===== config.mk =====
export PLATFORM = asap7
export DESIGN_NAME = xor_crc_engine
export DESIGN_NICKNAME = d
export VERILOG_FILES = /design/src/rtl/xor_crc_engine_pkg.sv /design/src/rtl/xor_crc_engine_crc_step.sv /design/src/rtl/xor_crc_engine.sv
export SDC_FILE = /design/constraint.sdc
export NUM_CORES = 1
export LEC_CHECK = 0
export BUFFER_PORTS_ARGS = -buffer_cell BUFx2_ASAP7_75t_R
export CORE_MARGIN = 2
export CORE_UTILIZATION = 65
export CORNER = BC
export DETAILED_ROUTE_END_ITERATION = 16
export PLACE_DENSITY_LB_ADDON = 0.25
export SLEW_MARGIN = 20
export SYNTH_ARGS = -nofsm -noshare
export SYNTH_HDL_FRONTEND = slang
export SYNTH_SLANG_ARGS = --single-unit

===== constraint.sdc =====
# times in ps, capacitances in fF
create_clock -name clk -period 620 [get_ports clk]
set_clock_uncertainty 10 [all_clocks]
set_input_delay 62 -clock clk [delete_from_list [all_inputs] [get_ports clk]]
set_output_delay 62 -clock clk [all_outputs]
set_load 2 [all_outputs]

===== src/rtl/xor_crc_engine_pkg.sv =====
// Shared definitions for the streaming XOR/CRC engine: FSM encoding, mode
// codes and the default CRC-16/CCITT-FALSE constants.
package xor_crc_engine_pkg;

    typedef enum logic [1:0] {
        IDLE  = 2'd0,
        ACCUM = 2'd1,
        DONE  = 2'd2
    } state_t;

    localparam logic MODE_XOR = 1'b0;
    localparam logic MODE_CRC = 1'b1;

    localparam logic [15:0] CRC16_POLY    = 16'h1021;
    localparam logic [15:0] CRC16_INIT    = 16'hFFFF;
    localparam logic [15:0] CRC16_XOR_OUT = 16'h0000;

endpackage


===== src/rtl/xor_crc_engine_crc_step.sv =====
// Combinational single-word fold: XOR accumulate or an MSB-first CRC update
// with all DATA_W bit steps unrolled.
module crc_step
    import xor_crc_engine_pkg::*;
#(
    parameter int                DATA_W = 16,
    parameter int                CRC_W  = 16,
    parameter logic [CRC_W-1:0]  POLY   = CRC_W'(CRC16_POLY)
) (
    input  logic [CRC_W-1:0]  acc,
    input  logic [DATA_W-1:0] data,
    input  logic              mode,
    output logic [CRC_W-1:0]  next_acc
);

    logic [CRC_W-1:0] crc;
    logic             fb;

    always_comb begin
        crc = acc;
        fb  = 1'b0;
        for (int i = DATA_W - 1; i >= 0; i--) begin
            fb  = crc[CRC_W-1] ^ data[i];
            crc = (crc << 1) ^ (fb ? POLY : '0);
        end
        // Size cast zero-extends narrow words and keeps the LSBs of wide ones.
        if (mode == MODE_CRC) begin
            next_acc = crc;
        end else begin
            next_acc = acc ^ CRC_W'(data);
        end
    end

endmodule


===== src/rtl/xor_crc_engine.sv =====
// Framed XOR-checksum / CRC engine: folds one word per accepted beat and
// presents the result and beat count over a valid/ready output.
module xor_crc_engine
    import xor_crc_engine_pkg::*;
#(
    parameter int                DATA_W  = 16,
    parameter int                CRC_W   = 16,
    parameter logic [CRC_W-1:0]  POLY    = CRC_W'(CRC16_POLY),
    parameter logic [CRC_W-1:0]  INIT    = CRC_W'(CRC16_INIT),
    parameter logic [CRC_W-1:0]  XOR_OUT = CRC_W'(CRC16_XOR_OUT),
    parameter int                LEN_W   = 8
) (
    input  logic              clk,
    input  logic              rst_n,
    input  logic              in_valid,
    output logic              in_ready,
    input  logic [DATA_W-1:0] in_data,
    input  logic              in_last,
    input  logic              mode,
    output logic              out_valid,
    input  logic              out_ready,
    output logic [CRC_W-1:0]  out_crc,
    output logic [LEN_W-1:0]  out_len,
    output logic              busy
);

    state_t           state, next_state;
    logic             mode_q;
    logic             frame_mode;
    logic             accept;
    logic [CRC_W-1:0] acc, seed, next_acc, res;
    logic [LEN_W-1:0] len, len_next;

    assign in_ready  = (state != DONE);
    assign out_valid = (state == DONE);
    assign busy      = (state != IDLE);
    assign accept    = in_valid & in_ready;
    assign out_crc   = res;
    assign out_len   = len;

    // The first beat uses the live mode and a fresh seed; later beats use the latched frame state.
    assign frame_mode = (state == IDLE) ? mode : mode_q;
    assign seed       = (state == IDLE) ? ((mode == MODE_CRC) ? INIT : '0) : acc;
    assign len_next   = (state == IDLE) ? LEN_W'(1) : ((&len) ? len : len + 1'b1);

    crc_step #(
        .DATA_W (DATA_W),
        .CRC_W  (CRC_W),
        .POLY   (POLY)
    ) u_crc_step (
        .acc      (seed),
        .data     (in_data),
        .mode     (frame_mode),
        .next_acc (next_acc)
    );

    always_ff @(posedge clk or negedge rst_n) begin
        if (!rst_n) begin
            state <= IDLE;
        end else begin
            state <= next_state;
        end
    end

    always_comb begin
        next_state = state;
        case (state)
            IDLE, ACCUM: begin
                if (accept) begin
                    next_state = in_last ? DONE : ACCUM;
                end
            end
            DONE: begin
                if (out_ready) begin
                    next_state = IDLE;
                end
            end
            default: next_state = IDLE;
        endcase
    end

    always_ff @(posedge clk or negedge rst_n) begin
        if (!rst_n) begin
            acc    <= '0;
            res    <= '0;
            len    <= '0;
            mode_q <= MODE_XOR;
        end else if (accept) begin
            acc <= next_acc;
            len <= len_next;
            if (state == IDLE) begin
                mode_q <= mode;
            end
            if (in_last) begin
                res <= (frame_mode == MODE_CRC) ? (next_acc ^ XOR_OUT) : next_acc;
            end
        end
    end

endmodule


---- After elaboration in Yosys (flattened, before gate mapping) ----
Cells that the tools add are included.
Widths: inputs -> output; s select.
storage, ports and cells
  flip-flop bits (word level) ............. 43
  input bits .............................. 22
  output and inout port bits .............. 27
  word-level logic and storage cells ...... 79
operators by class
  add/sub/neg operators ................... 1
  eq/ne operators ......................... 6
  mux-type cells .......................... 26
  bitwise operators ....................... 34
  reduce and logical (&&, ||, !) cells .... 7
operator list
  operator             count
  $xor 16x16->16       14
  $mux 13              16
  $mux 16              3
  $xor 16x13->16       3
  $mux 8               2
  $xor 1x1->1          16
  $add 8x1->8 const B  1
  $reduce_and 8->1     1
  $mux 2               3
  $ne 2x2->1 const B   3
  $reduce_and 2->1     3
  $pmux 2 s2           1
  $eq 2x1->1 const B   1
  $eq 2x2->1 const B   1
  $logic_not 2->1      1
  $ne 2x1->1 const B   1
  $reduce_bool 2->1    1
  $reduce_or 2->1      1
  $and 1x1->1          1
  $mux 1               1

---- Depth between registers and ports, before layout ----
Gate-level depths: netlist of the first run.
  word-level depth ........................ 51
  depth in mapped cells ................... 10
  gate-level depth less buffers ........... 8

---- Modules after synthesis ----
Synthesis of the first run repeated with hierarchy kept, for this count alone.
unflattened totals
  cell total of the unflattened synthesis .. 291
  area total of the unflattened synthesis .. 42.880 µm²
by module, submodules not included
  module          times used  cells each  area each (µm²)  sequential area each (µm²)
  xor_crc_engine  1           211         31.332           16.300
  crc_step        1           80          11.547           0.000

---- Least setup slack after synthesis of the first run ----
Ideal clock, no wire load.
  kind .................................... reg-to-reg
  from .................................... register state[0]
  to ...................................... register res[8] (netlist: out_crc[8])
  setup time .............................. 14.7 ps
  arrival time ............................ 245.6 ps
  required time ........................... 595.3 ps
  slack ................................... 349.6 ps
  stages on the path, launching flop included .. 10
  path buffers ............................ 5
  period minus slack after synthesis ...... 270.4 ps
  cell sequence ........................... DFFASRHQNx1 > BUFx6f > BUFx3 > NAND3x1 > OA21x2 > BUFx2 > BUFx2 > BUFx2 > AND2x2 > OA31x2
on the way
  longest elaborated chain between the ends .. 27
  elaborated cells on any way between the ends .. 38
  those cells by class .................... eq/ne: 1; mux: 10; bitwise: 25; reduce/logical: 2
RTL lines
  what                         line                                        RTL
  from (decl)                  xor_crc_engine.sv:27                        state_t state, next_state;
  from (signal assigned)       xor_crc_engine.sv:61                        state <= next_state;
  $logic_not 2->1              xor_crc_engine.sv:42, xor_crc_engine.sv:43
  $mux 16                      xor_crc_engine.sv:43                        assign seed = (state == IDLE) ? ((mode == MODE_CRC) ? INIT : '0) : acc;
  $xor 1x1->1                  xor_crc_engine_crc_step.sv:23               fb = crc[CRC_W-1] ^ data[i];
  $mux 13                      xor_crc_engine_crc_step.sv:24               crc = (crc << 1) ^ (fb ? POLY : '0);
  $xor 16x16->16 (4 in a row)  xor_crc_engine_crc_step.sv:24
  $xor 1x1->1                  xor_crc_engine_crc_step.sv:23
  $mux 13                      xor_crc_engine_crc_step.sv:24
  $xor 16x16->16 (4 in a row)  xor_crc_engine_crc_step.sv:24
  $xor 1x1->1                  xor_crc_engine_crc_step.sv:23
  $mux 13                      xor_crc_engine_crc_step.sv:24
  $xor 16x16->16 (4 in a row)  xor_crc_engine_crc_step.sv:24
  $xor 1x1->1                  xor_crc_engine_crc_step.sv:23
  $mux 13                      xor_crc_engine_crc_step.sv:24
  $xor 16x13->16               xor_crc_engine_crc_step.sv:24
  $xor 16x16->16               xor_crc_engine_crc_step.sv:24
  $xor 16x13->16 (2 in a row)  xor_crc_engine_crc_step.sv:24
  $mux 16                      xor_crc_engine_crc_step.sv:27               if (mode == MODE_CRC) begin
  to (signal assigned)         xor_crc_engine.sv:95                        res <= (frame_mode == MODE_CRC) ? (next_acc ^ XOR_OUT) : next_acc;
  to (decl)                    xor_crc_engine.sv:31                        logic [CRC_W-1:0] acc, seed, next_acc, res;
Several ways; a longest one is shown, not always the timed one.
A chain may end at the register's enable or synchronous reset.

---- Final worst setup path of the first run ----
  from .................................... register state[0]
  to ...................................... register res[14] (netlist: out_crc[14])
on the way
  longest elaborated chain between the ends .. 27
  elaborated cells on any way between the ends .. 36
  those cells by class .................... eq/ne: 1; mux: 9; bitwise: 24; reduce/logical: 2
RTL lines
  what                         line
  $logic_not 2->1              xor_crc_engine.sv:42, xor_crc_engine.sv:43
  $mux 16                      xor_crc_engine.sv:43
  $xor 16x16->16               xor_crc_engine_crc_step.sv:24
  $xor 1x1->1                  xor_crc_engine_crc_step.sv:23
  $mux 13                      xor_crc_engine_crc_step.sv:24
  $xor 16x16->16 (4 in a row)  xor_crc_engine_crc_step.sv:24
  $xor 1x1->1                  xor_crc_engine_crc_step.sv:23
  $mux 13                      xor_crc_engine_crc_step.sv:24
  (+5 left out)                -
  $mux 13                      xor_crc_engine_crc_step.sv:24
  $xor 16x16->16 (3 in a row)  xor_crc_engine_crc_step.sv:24
  $xor 16x13->16               xor_crc_engine_crc_step.sv:24
  $xor 1x1->1                  xor_crc_engine_crc_step.sv:23
  $mux 13                      xor_crc_engine_crc_step.sv:24
  $xor 16x16->16               xor_crc_engine_crc_step.sv:24
  $xor 16x13->16 (2 in a row)  xor_crc_engine_crc_step.sv:24
  $mux 16                      xor_crc_engine_crc_step.sv:27
Several ways; a longest one is shown, not always the timed one.

==> results by group, run 1 <==
Die
  • Die ar.: a little under 200 sq um
  • I/O pin count: slightly below 50
  • Core area: roughly 96 sq um
  • Starting Density: between 60% and 70%
  • DIE WIDTH: 13.9 um
  • Die Height: between 10 and 15 um
  • Num rows: 36

Synth
  • Register area share after synthesis: between 20% and 30%
  • Largest family of logic cells by synthesized area: compound AO/OA/AOI/OAI gates
  • Top_reg_cell synth: DFFASRHQNx1
  • Post-Syn Area: 64.2 sq um
  • Yosys warning count: 1
  • Xor and xnor fraction of the mapped netlist area: about 5.5%
  • Fraction of synthesis flops using an asynchronous set or reset pin: 100%
  • Compound-cell area share of the yosys netlist: 32.5%
  • Mean area per synthesized cell: 0.133 sq um
  • Adder-Cell Fraction of Synth Area: 0%
  • FF+latch count, synth: 43
  • Post-synthesis cell type count: 41
  • Simple-gate share of the synthesized area: between 20 and 30%
  • Gate Count Post-Synth: approximately 480

Drt
  • Drt via density: around 7.9
  • Routed Antenna Nets: 0
  • DR iter-0 viols: 134
  • DRC: 0
  • DR vias: 4,974
  • Routed WL: 1440 um
  • Routed len/inst: between 2 and 2.5 um
  • Pre-antenna DRT Iters: 4

Setup path
  • Critical path endpoint category: register
  • CP Launch Type: register
  • Worst reg2reg startpoint: state[0]
  • Worst setup path start: state[0]
  • Crit path max-delay family: compound AO/OA/AOI/OAI gates
  • Worst Path Arrival: about 420 ps
  • Slowest cell on crit path: DFFASRHQNx1
  • Critical Path RT: 639 ps
  • Crit path buf inv count: 0
  • Crit-path max cell delay: 110 ps
  • Critical path class: reg -> reg
  • Top cell by count, worst path: OA21x2
  • Critical path peak fanout: 47
  • Cell Chain, Critical Path: AND3x4 > AO21x1 > OA21x2 > OA211x2 > OR4x1 > XOR2x2 > OA21x2

Worst hold path
  • Hold Path Class: in -> reg
  • HP Start: out_ready

STA
  • Final Max Slew Viols: 0
  • RSZ-0062 raised after global routing: false
  • Final Setup Violations: 0
  • Hold Fails Final Rpt: 0
  • Worst-margin pin slew: 164 ps
  • Worst setup margin: 215 ps
  • Worst slew margin: between 40% and 50%
  • Min Hold Slack: 12.3 ps
  • Minimum clock period after layout: 405 ps
  • Final setup TNS: 0 ps
  • Period utilization: 65.3%
  • Max Freq: 2470 MHz

Global routing
  • First-pass GRT wire length: 2250 um
  • Largest net degree at the start of global routing: 48
  • Total GRT Usage: 8.73%
  • Vias in the first global route: 4,464
  • Global route overflow: 0

Job
  • Max_cap viols: 0

Power
  • Combinational Power Share: 69.0%
  • Internal: 0.455 mW
  • Power consumption: 0.840 mW
  • Sequential fraction of design power: 25.1%
  • Power density cells: 12,100 nW/um^2
  • P_sw: 0.385 mW
  • Clk network pwr share: about 6%
  • Max VDD drop: 3.67 mV
  • Net Sw Frac: 45.9%
  • P_leak: 38.0 nW

Cells and area
  • Share of cells above drive strength 1: 35.3%
  • Post-Layout Cell Count: roughly 630
  • Area grow syn2layout: 8.22%
  • Final core occ: 72.3%
  • Number of nets in the layout: 578
  • Fill cells: 510
  • Final instance area: 69.5 sq um
  • ANT cells: 0

Clock network
  • TritonCTS Buffers: 5
  • Number of setup buffers added after CTS: 0
  • CTS tree: built
  • Gates resized, CTS repair: 0
  • Root Buffer: BUFx2
  • H-tree depth: 2
  • Clk slew on worst S/H paths: 31 ps
  • Latest clock arrival within the worst-skew pair: 42 ps
  • Hold-fix buffer count after cts: 0
  • Clock sink count: 43
  • Longest Clk Path Bufs: 2

Place
  • DP HPWL: 1120 um
  • I/O Buffers: 48
  • Pre-CTS setup slack: 230 ps
  • Inst Count DP: ~620
  • GPL Wtd Cong: 0.599
  • Post-Place Cell Area: just under 70 sq um

Outcome
  • Status: finished, final reports clean
==> per-layer routing <==
metal  wire (um)  GRT usage, %  up-vias
M1             -             -     1883
M2           470          19.4     2675
M3           742          18.7      374
M4           187          2.05       42
M5            38          1.87        0
M6             0             0        0
M7             0             0        -
==> logic make-up (layout without fill, tap and decap cells) <==
logic type,after synthesis,count (layout)
AND/OR/NAND/NOR,193,193
AO/OA/AOI/OAI,166,166
flip-flops,43,43
XOR/XNOR,22,22
other,1,43
buffers and inverters,57,89
==> placed cells by master, fill, tap and decap left out, drive strengths merged, types with 21 or more instances in the layout <==
| master | Yosys | routed |
|---|---|---|
| OA211 | 21 | 21 |
| NAND2 | 35 | 35 |
| BUF | 25 | 55 |
| AO21 | 28 | 28 |
| OA21 | 43 | 43 |
| OR3 | 37 | 37 |
| AND3 | 24 | 24 |
| TIEHI | 1 | 43 |
| INV | 32 | 34 |
| DFFASRHQN | 43 | 43 |
| AND2 | 26 | 26 |
==> power by group through the flow <==
stage / Sequential (mW) / Clock (mW) / Combinational [mW]
3_3_place_gp: 0.212 / 0 / 0.567
4_1_cts: 0.210 / 0.0504 / 0.577
6_report: 0.211 / 0.0498 / 0.580
2_1_floorplan: 0.201 / 0 / 0.514
3_5_place_dp: 0.213 / 0 / 0.576
5_1_grt: 0.213 / 0.0532 / 0.602
==> cell type report <==
class,count,area (sq um),share of cell area [%]
Clock buffer,5,0.365,0.525
Clock inverter,2,0.160,0.231
Multi-Input combinational cell,381,43.6,62.7
Sequential cell,43,16.3,23.5
Timing Repair Buffer,50,3.67,5.29
Inverter,32,1.44,2.08
Tap cell,72,2.10,3.02
Tie cell,43,1.88,2.71
==> path summary, 6_finish.rpt <==
path	endpoint	slack, ps	depth (start not counted)
worst max-delay path	out_crc[14]	215	7
worst max register to register	out_crc[14]	215	7
worst min register to register	out_len[4]	33	1
min in group asynchronous	out_crc[7]	29	1
max in group asynchronous	mode_q	534	1
worst min-delay path	state[1]	12	2
==> synth_stat cells (all sizes together) (15+ instances only) <==
library cell / count / share of area, %
AND3: 24 / 3.5
OR3: 37 / 5.1
OR4: 18 / 2.9
INV: 32 / 2.2
AO21: 28 / 3.8
OAI21: 15 / 2.7
DFFASRHQN: 43 / 25
AND2: 26 / 3.6
AOI21: 18 / 3.3
OA21: 43 / 6.8
NOR3: 15 / 3.7
OA211: 21 / 3.8
NAND2: 35 / 4.8
BUF: 25 / 4.5
==> state kept, by name (all words and copies together) (netlist names) <==
name,cells
acc,16
out_crc,16
out_len,8
state,2
mode_q,1
Note: power is estimated with default switching activity, not from simulation.
==> run 2: changes to the inputs <==
CORE_UTILIZATION = 55   (was 65)
clock period = 350 ps   (was 620 ps; I/O delays follow)
==> run 2 against run 1 <==
Against the previous run: wire length grew 1.4%; worst hold slack lost 11 ps; total power grew 82%; cell area grew 1.8%; worst setup slack lost 190 ps; largest cell class unchanged; first-iteration DRC count shrank 2.2%.
==> results by group, run 2 (synthesis gave the netlist of run 1 again) <==
Global routing
  • First-pass GRT wire length: 2300 um (+2.3%)
  • Vias in the first global route: 4,523 (+1.3%)
  • Total GRT Usage: 8.12% (-0.62 points)
  • Largest net degree at the start of global routing: 48 (unchanged)
  • Global route overflow: 0 (unchanged)

Die
  • DIE WIDTH: 14.8 um (+6.2%)
  • Num rows: 39 (+8.3%)
  • Starting Density: 56.7% (-10 points)
  • Die ar.: 219 sq um (+13%)
  • Die Height: 14.8 um (+6.2%)
  • I/O pin count: 49 (unchanged)
  • Core area: 113 sq um (+18%)

Power
  • Power density cells: 21,500 nW/um^2 (+78%)
  • Max VDD drop: 8.13 mV (+120%)
  • P_leak: 39.0 nW (+2.6%)

Clock network
  • Longest Clk Path Bufs: 2 (unchanged)
  • Root Buffer: BUFx4
  • TritonCTS Buffers: 5 (unchanged)
  • H-tree depth: 2 (unchanged)
  • Latest clock arrival within the worst-skew pair: 44 ps (+2 ps)
  • Clock sink count: 43 (unchanged)
  • Clk slew on worst S/H paths: 21 ps (-10 ps)
  • CTS tree: built
  • Number of setup buffers added after CTS: 0 (unchanged)

Place
  • I/O Buffers: 48 (unchanged)
  • Post-Place Cell Area: 69.8 sq um (+1.1%)
  • GPL Wtd Cong: 0.585 (-2.4%)
  • DP HPWL: 1140 um (+1.9%)

Drt
  • Routed len/inst: 2.27 um (-1.1%)
  • Pre-antenna DRT Iters: 4 (unchanged)
  • Routed WL: 1460 um (+1.4%)
  • DR iter-0 viols: 131 (-2.2%)
  • Drt via density: 7.92 (about the same)
  • DRC: 0 (unchanged)
  • DR vias: 5,098 (+2.5%)
  • M4 WL post-DR: 155 um (-17%)
  • DR top layer: M5
  • M2 Wirelength: 507 um (+7.9%)
  • Routed Antenna Nets: 0 (unchanged)
  • M3 routed wirelength: 768 um (+3.5%)

Cells and area
  • Final core occ: 62.5% (-9.8 points)
  • Number of nets in the layout: 587 (+1.6%)
  • Share of cells above drive strength 1: 36.4% (+1.1 points)
  • Most frequent cells in the layout: 50 x BUFx2, 43 x OA21x2, 43 x DFFASRHQNx1, 43 x TIEHIx1
  • Area grow syn2layout: 10.2%
  • Commonest non-fill, non-tap cell in the layout: BUFx2
  • ANT cells: 0 (unchanged)
  • Final instance area: 70.8 sq um (+1.8%)

STA
  • Hold Fails Final Rpt: 0 (unchanged)
  • Final setup TNS: 0 ps (unchanged)
  • Final Setup Violations: 0 (unchanged)
  • Min Hold Slack: 1.58 ps (-10.7 ps)
  • Minimum clock period after layout: 329 ps (-75.2 ps)
  • Final Max Slew Viols: 0 (unchanged)
  • RSZ-0062 raised after global routing: false
  • Worst-margin pin slew: 148 ps (-16.4 ps)
  • Max Freq: 3040 MHz (+23%)
  • Period utilization: 94.1% (+29 points)
  • Worst slew margin: 53.8% (+5.1 points)

Setup path
  • Slowest cell on crit path: DFFASRHQNx1
  • Crit-path max cell delay: 68 ps (-43 ps)
  • Critical path class: reg -> reg
  • CP Launch Type: register
  • Critical Path RT: 372 ps (-267 ps)
  • Critical path endpoint category: register
  • Cell Chain, Critical Path: AND3x4 > OR3x1 > AO22x1 > AND4x1 > OR4x1 > XOR2x2 > OA21x2
  • Worst Path Arrival: 352 ps (-72 ps)
  • Critical path peak fanout: 47 (unchanged)

Worst hold path
  • Hold Path Class: in -> reg

Job
  • Max_cap viols: 0 (unchanged)

Outcome
  • Status: finished, final reports clean
## run 2: final timing paths
kind,slack [ps],startpoint,end,cells past startpoint
min reg2reg,33,out_len[4],out_len[4],1
min,2,in_valid,out_len[7],3
min in group asynchronous,3,rst_n,out_crc[2],1
max in group asynchronous,294,rst_n,acc[7],1
max,21,state[1],out_crc[14],7
max reg2reg,21,state[1],out_crc[14],7
## run 2: routing by layer
layer	up-vias	track usage, %
M1	1902	-
M2	2801	18.1
M3	355	17.5
M4	40	1.97
M5	0	1.44
M6	0	0
M7	-	0
## run 2: layout make-up
cell class,instances,area [sq um]
Clock buffer,6,0.685
Clock inverter,2,0.190
Fill cell,639,42.4
Inverter,32,1.44
Multi-Input combinational cell,381,43.6
Sequential cell,43,16.3
Tap cell,78,2.27
Tie cell,43,1.88
Timing Repair Buffer,59,4.43
## run 2: metrics by stage
stage	setup slack [ps]	total power, mW	std cells
floorplan	79.6	1.27	524
global placement	34.6	1.39	634
detailed placement	31.3	1.40	634
CTS	26.0	1.52	644
global route	10.1	1.58	644
finish	20.5	1.52	644
## run 2: critical path, delay by kind of cell, from the launching register on
family,cells,cell delay (ps)
AO/OA/AOI/OAI,2,54
XOR/XNOR,1,26
flip-flops,1,68
AND/OR/NAND/NOR,4,143
## run 2: power by group
part | internal (mW) | total (mW) | leakage [nW] | switching [mW]
clock network | 0.0515 | 0.121 | 0.680 | 0.0692
logic | 0.495 | 1.04 | 33.2 | 0.543
registers | 0.291 | 0.366 | 5.12 | 0.0746
## run 2: what timing repair did
item                                   CTS  global route
gates resized for setup                  0             0
hold buffers                             2             0
endpoints found under the hold margin    1             0
==> run 3: changes to the inputs <==
CORE_UTILIZATION = 23   (was 55)
==> run 3 against run 2 <==
Against the previous run: count of clock-buffer cells in the layout down 1; clock power down 9.9%; maximum frequency up 4.2%; cell area up 1.9%; highest routed layer unchanged.
==> results by group, run 3 (synthesis gave the netlist of run 1 again) <==
Drt
  • DR vias: 5,038 (-1.2%)
  • DR iter-0 viols: 127 (-3.1%)
  • Routed Antenna Nets: 0 (unchanged)
  • Routed len/inst: 2.45 um (+8.2%)
  • Drt via density: 7.30 (-7.8%)
  • Routed WL: 1690 um (+16%)
  • DRC: 0 (unchanged)
  • Pre-antenna DRT Iters: 4 (unchanged)

Die
  • Die ar.: 429 sq um (+96%)
  • Starting Density: 23.4% (-33 points)
  • DIE WIDTH: 20.7 um (+40%)
  • Core area: 274 sq um (+140%)
  • Num rows: 61 (+56%)
  • Die Height: 20.7 um (+40%)
  • I/O pin count: 49 (unchanged)

Setup path
  • Critical path endpoint category: register
  • Slowest cell on crit path: DFFASRHQNx1
  • Critical path peak fanout: 20 (-57%)
  • Cell Chain, Critical Path: BUFx3 > AND2x4 > INVx4 > AO21x1 > AO22x1 > AND4x1 > OR4x1 > XOR2x2 > OA21x2
  • Critical path class: reg -> reg
  • Crit-path max cell delay: 47 ps (-21 ps)
  • Crit path max-delay family: compound AO/OA/AOI/OAI gates
  • Worst Path Arrival: 337 ps (-14 ps)
  • CP Launch Type: register
  • Crit path buf inv count: 2 (+2)
  • Critical Path RT: 371 ps (about the same)

Global routing
  • Vias in the first global route: 4,476 (-1.0%)
  • First-pass GRT wire length: 2560 um (+11%)
  • Total GRT Usage: 4.68% (-3.4 points)
  • Global route overflow: 0 (unchanged)
  • Largest net degree at the start of global routing: 44 (-8.3%)

Clock network
  • TritonCTS Buffers: 5 (unchanged)
  • CTS tree: built
  • H-tree depth: 2 (unchanged)
  • Clk slew on worst S/H paths: 22 ps (about the same)
  • Longest Clk Path Bufs: 2 (unchanged)
  • Number of setup buffers added after CTS: 0 (unchanged)
  • Root Buffer: BUFx4
  • Clock sink count: 43 (unchanged)
  • Latest clock arrival within the worst-skew pair: 45 ps (about the same)

STA
  • Max Freq: 3160 MHz (+4.2%)
  • RSZ-0062 raised after global routing: false
  • Hold Fails Final Rpt: 0 (unchanged)
  • Worst-margin pin slew: 158 ps (+9.74 ps)
  • Minimum clock period after layout: 316 ps (-13.3 ps)
  • Worst slew margin: 50.7% (-3.0 points)
  • Final Setup Violations: 0 (unchanged)
  • Min Hold Slack: 3.07 ps (+1.49 ps)
  • Final setup TNS: 0 ps (unchanged)
  • Worst setup margin: 33.8 ps (+13.3 ps)
  • Period utilization: 90.3% (-3.8 points)
  • Final Max Slew Viols: 0 (unchanged)

Power
  • P_leak: 39.0 nW (+0.12%)
  • Max VDD drop: 3.94 mV (-52%)
  • Power density cells: 21,100 nW/um^2 (-2.1%)

Place
  • I/O Buffers: 48 (unchanged)
  • DP HPWL: 1360 um (+20%)
  • Pre-CTS setup slack: 42.0 ps (+10.7 ps)
  • GPL Wtd Cong: 0.574 (-1.9%)
  • Post-Place Cell Area: 71.2 sq um (+2.0%)

Cells and area
  • Fill cells: 1,250 (+96%)
  • FF/Latch Area: 16.3 sq um (unchanged)
  • Area of the multi-input gates: 43.6 sq um (unchanged)
  • Most frequent cells in the layout: 51 x BUFx2, 43 x OA21x2, 43 x DFFASRHQNx1, 43 x TIEHIx1
  • Final instance area: 72.1 sq um (+1.9%)
  • Area grow syn2layout: 12.4%
  • Share of cells above drive strength 1: 36.6% (+0.22 points)
  • Commonest non-fill, non-tap cell in the layout: BUFx2
  • Number of nets in the layout: 589 (+0.34%)
  • Final core occ: 26.3% (-36 points)
  • ANT cells: 0 (unchanged)

Job
  • Max_cap viols: 0 (unchanged)

Worst hold path
  • Hold Path Class: in -> async

Outcome
  • Status: finished, final reports clean
## run 3: cell types whose count changed in the layout (fill, tap and decap cells not counted), sizes merged
cell,delta
BUF,+1
INV,+1
## run 3: what timing repair did
action	4_1_cts	5_1_grt
hold buffers	3	0
endpoints found under the hold margin	2	0
setup endpoints to repair	0	0
gates resized for setup	0	0
## run 3: path summary, 6_finish.rpt
path / startpoint / endpoint / slack, ps / cells past startpoint
setup / recovery: state[0] / out_crc[14] / 34 / 9
hold / removal: rst_n / out_crc[2] / 3 / 1
setup reg to reg: state[0] / out_crc[14] / 34 / 9
hold reg to reg: out_len[4] / out_len[4] / 32 / 1
max in group asynchronous: rst_n / acc[4] / 291 / 1
min in group clk: in_last / state[1] / 6 / 3
## run 3: report_power, final
part / total, mW / leakage, nW / switching, mW / internal, mW
combinational: 1.05 / 33.4 / 0.552 / 0.496
clock: 0.109 / 0.544 / 0.0700 / 0.0394
sequential: 0.365 / 5.12 / 0.0733 / 0.291
## run 3: layout make-up
cell class                 count  area share, %
tie                           43           2.61
timing repair buffer          61           6.45
clock buffer                   5          0.707
clock inverter                 3          0.323
sequential                    43           22.6
multi-input combinational    381           60.4
tap                          122           4.93
inverter                      32           2.00
## run 3: routing by layer
metal | global-route usage, % | vias up | routed length (um)
M3 | 9.63 | 279 | 839
M4 | 1.56 | 42 | 143
M6 | 0 | 0 | 0
M5 | 0.994 | 0 | 43
M2 | 10.5 | 2811 | 665
M7 | 0 | - | 0
M1 | - | 1906 | -
## run 3: through the flow
step	power (mW)	cells
floorplan	1.27	524
global placement	1.42	679
detailed placement	1.42	679
CTS	1.53	690
global route	1.59	690
finish	1.52	690
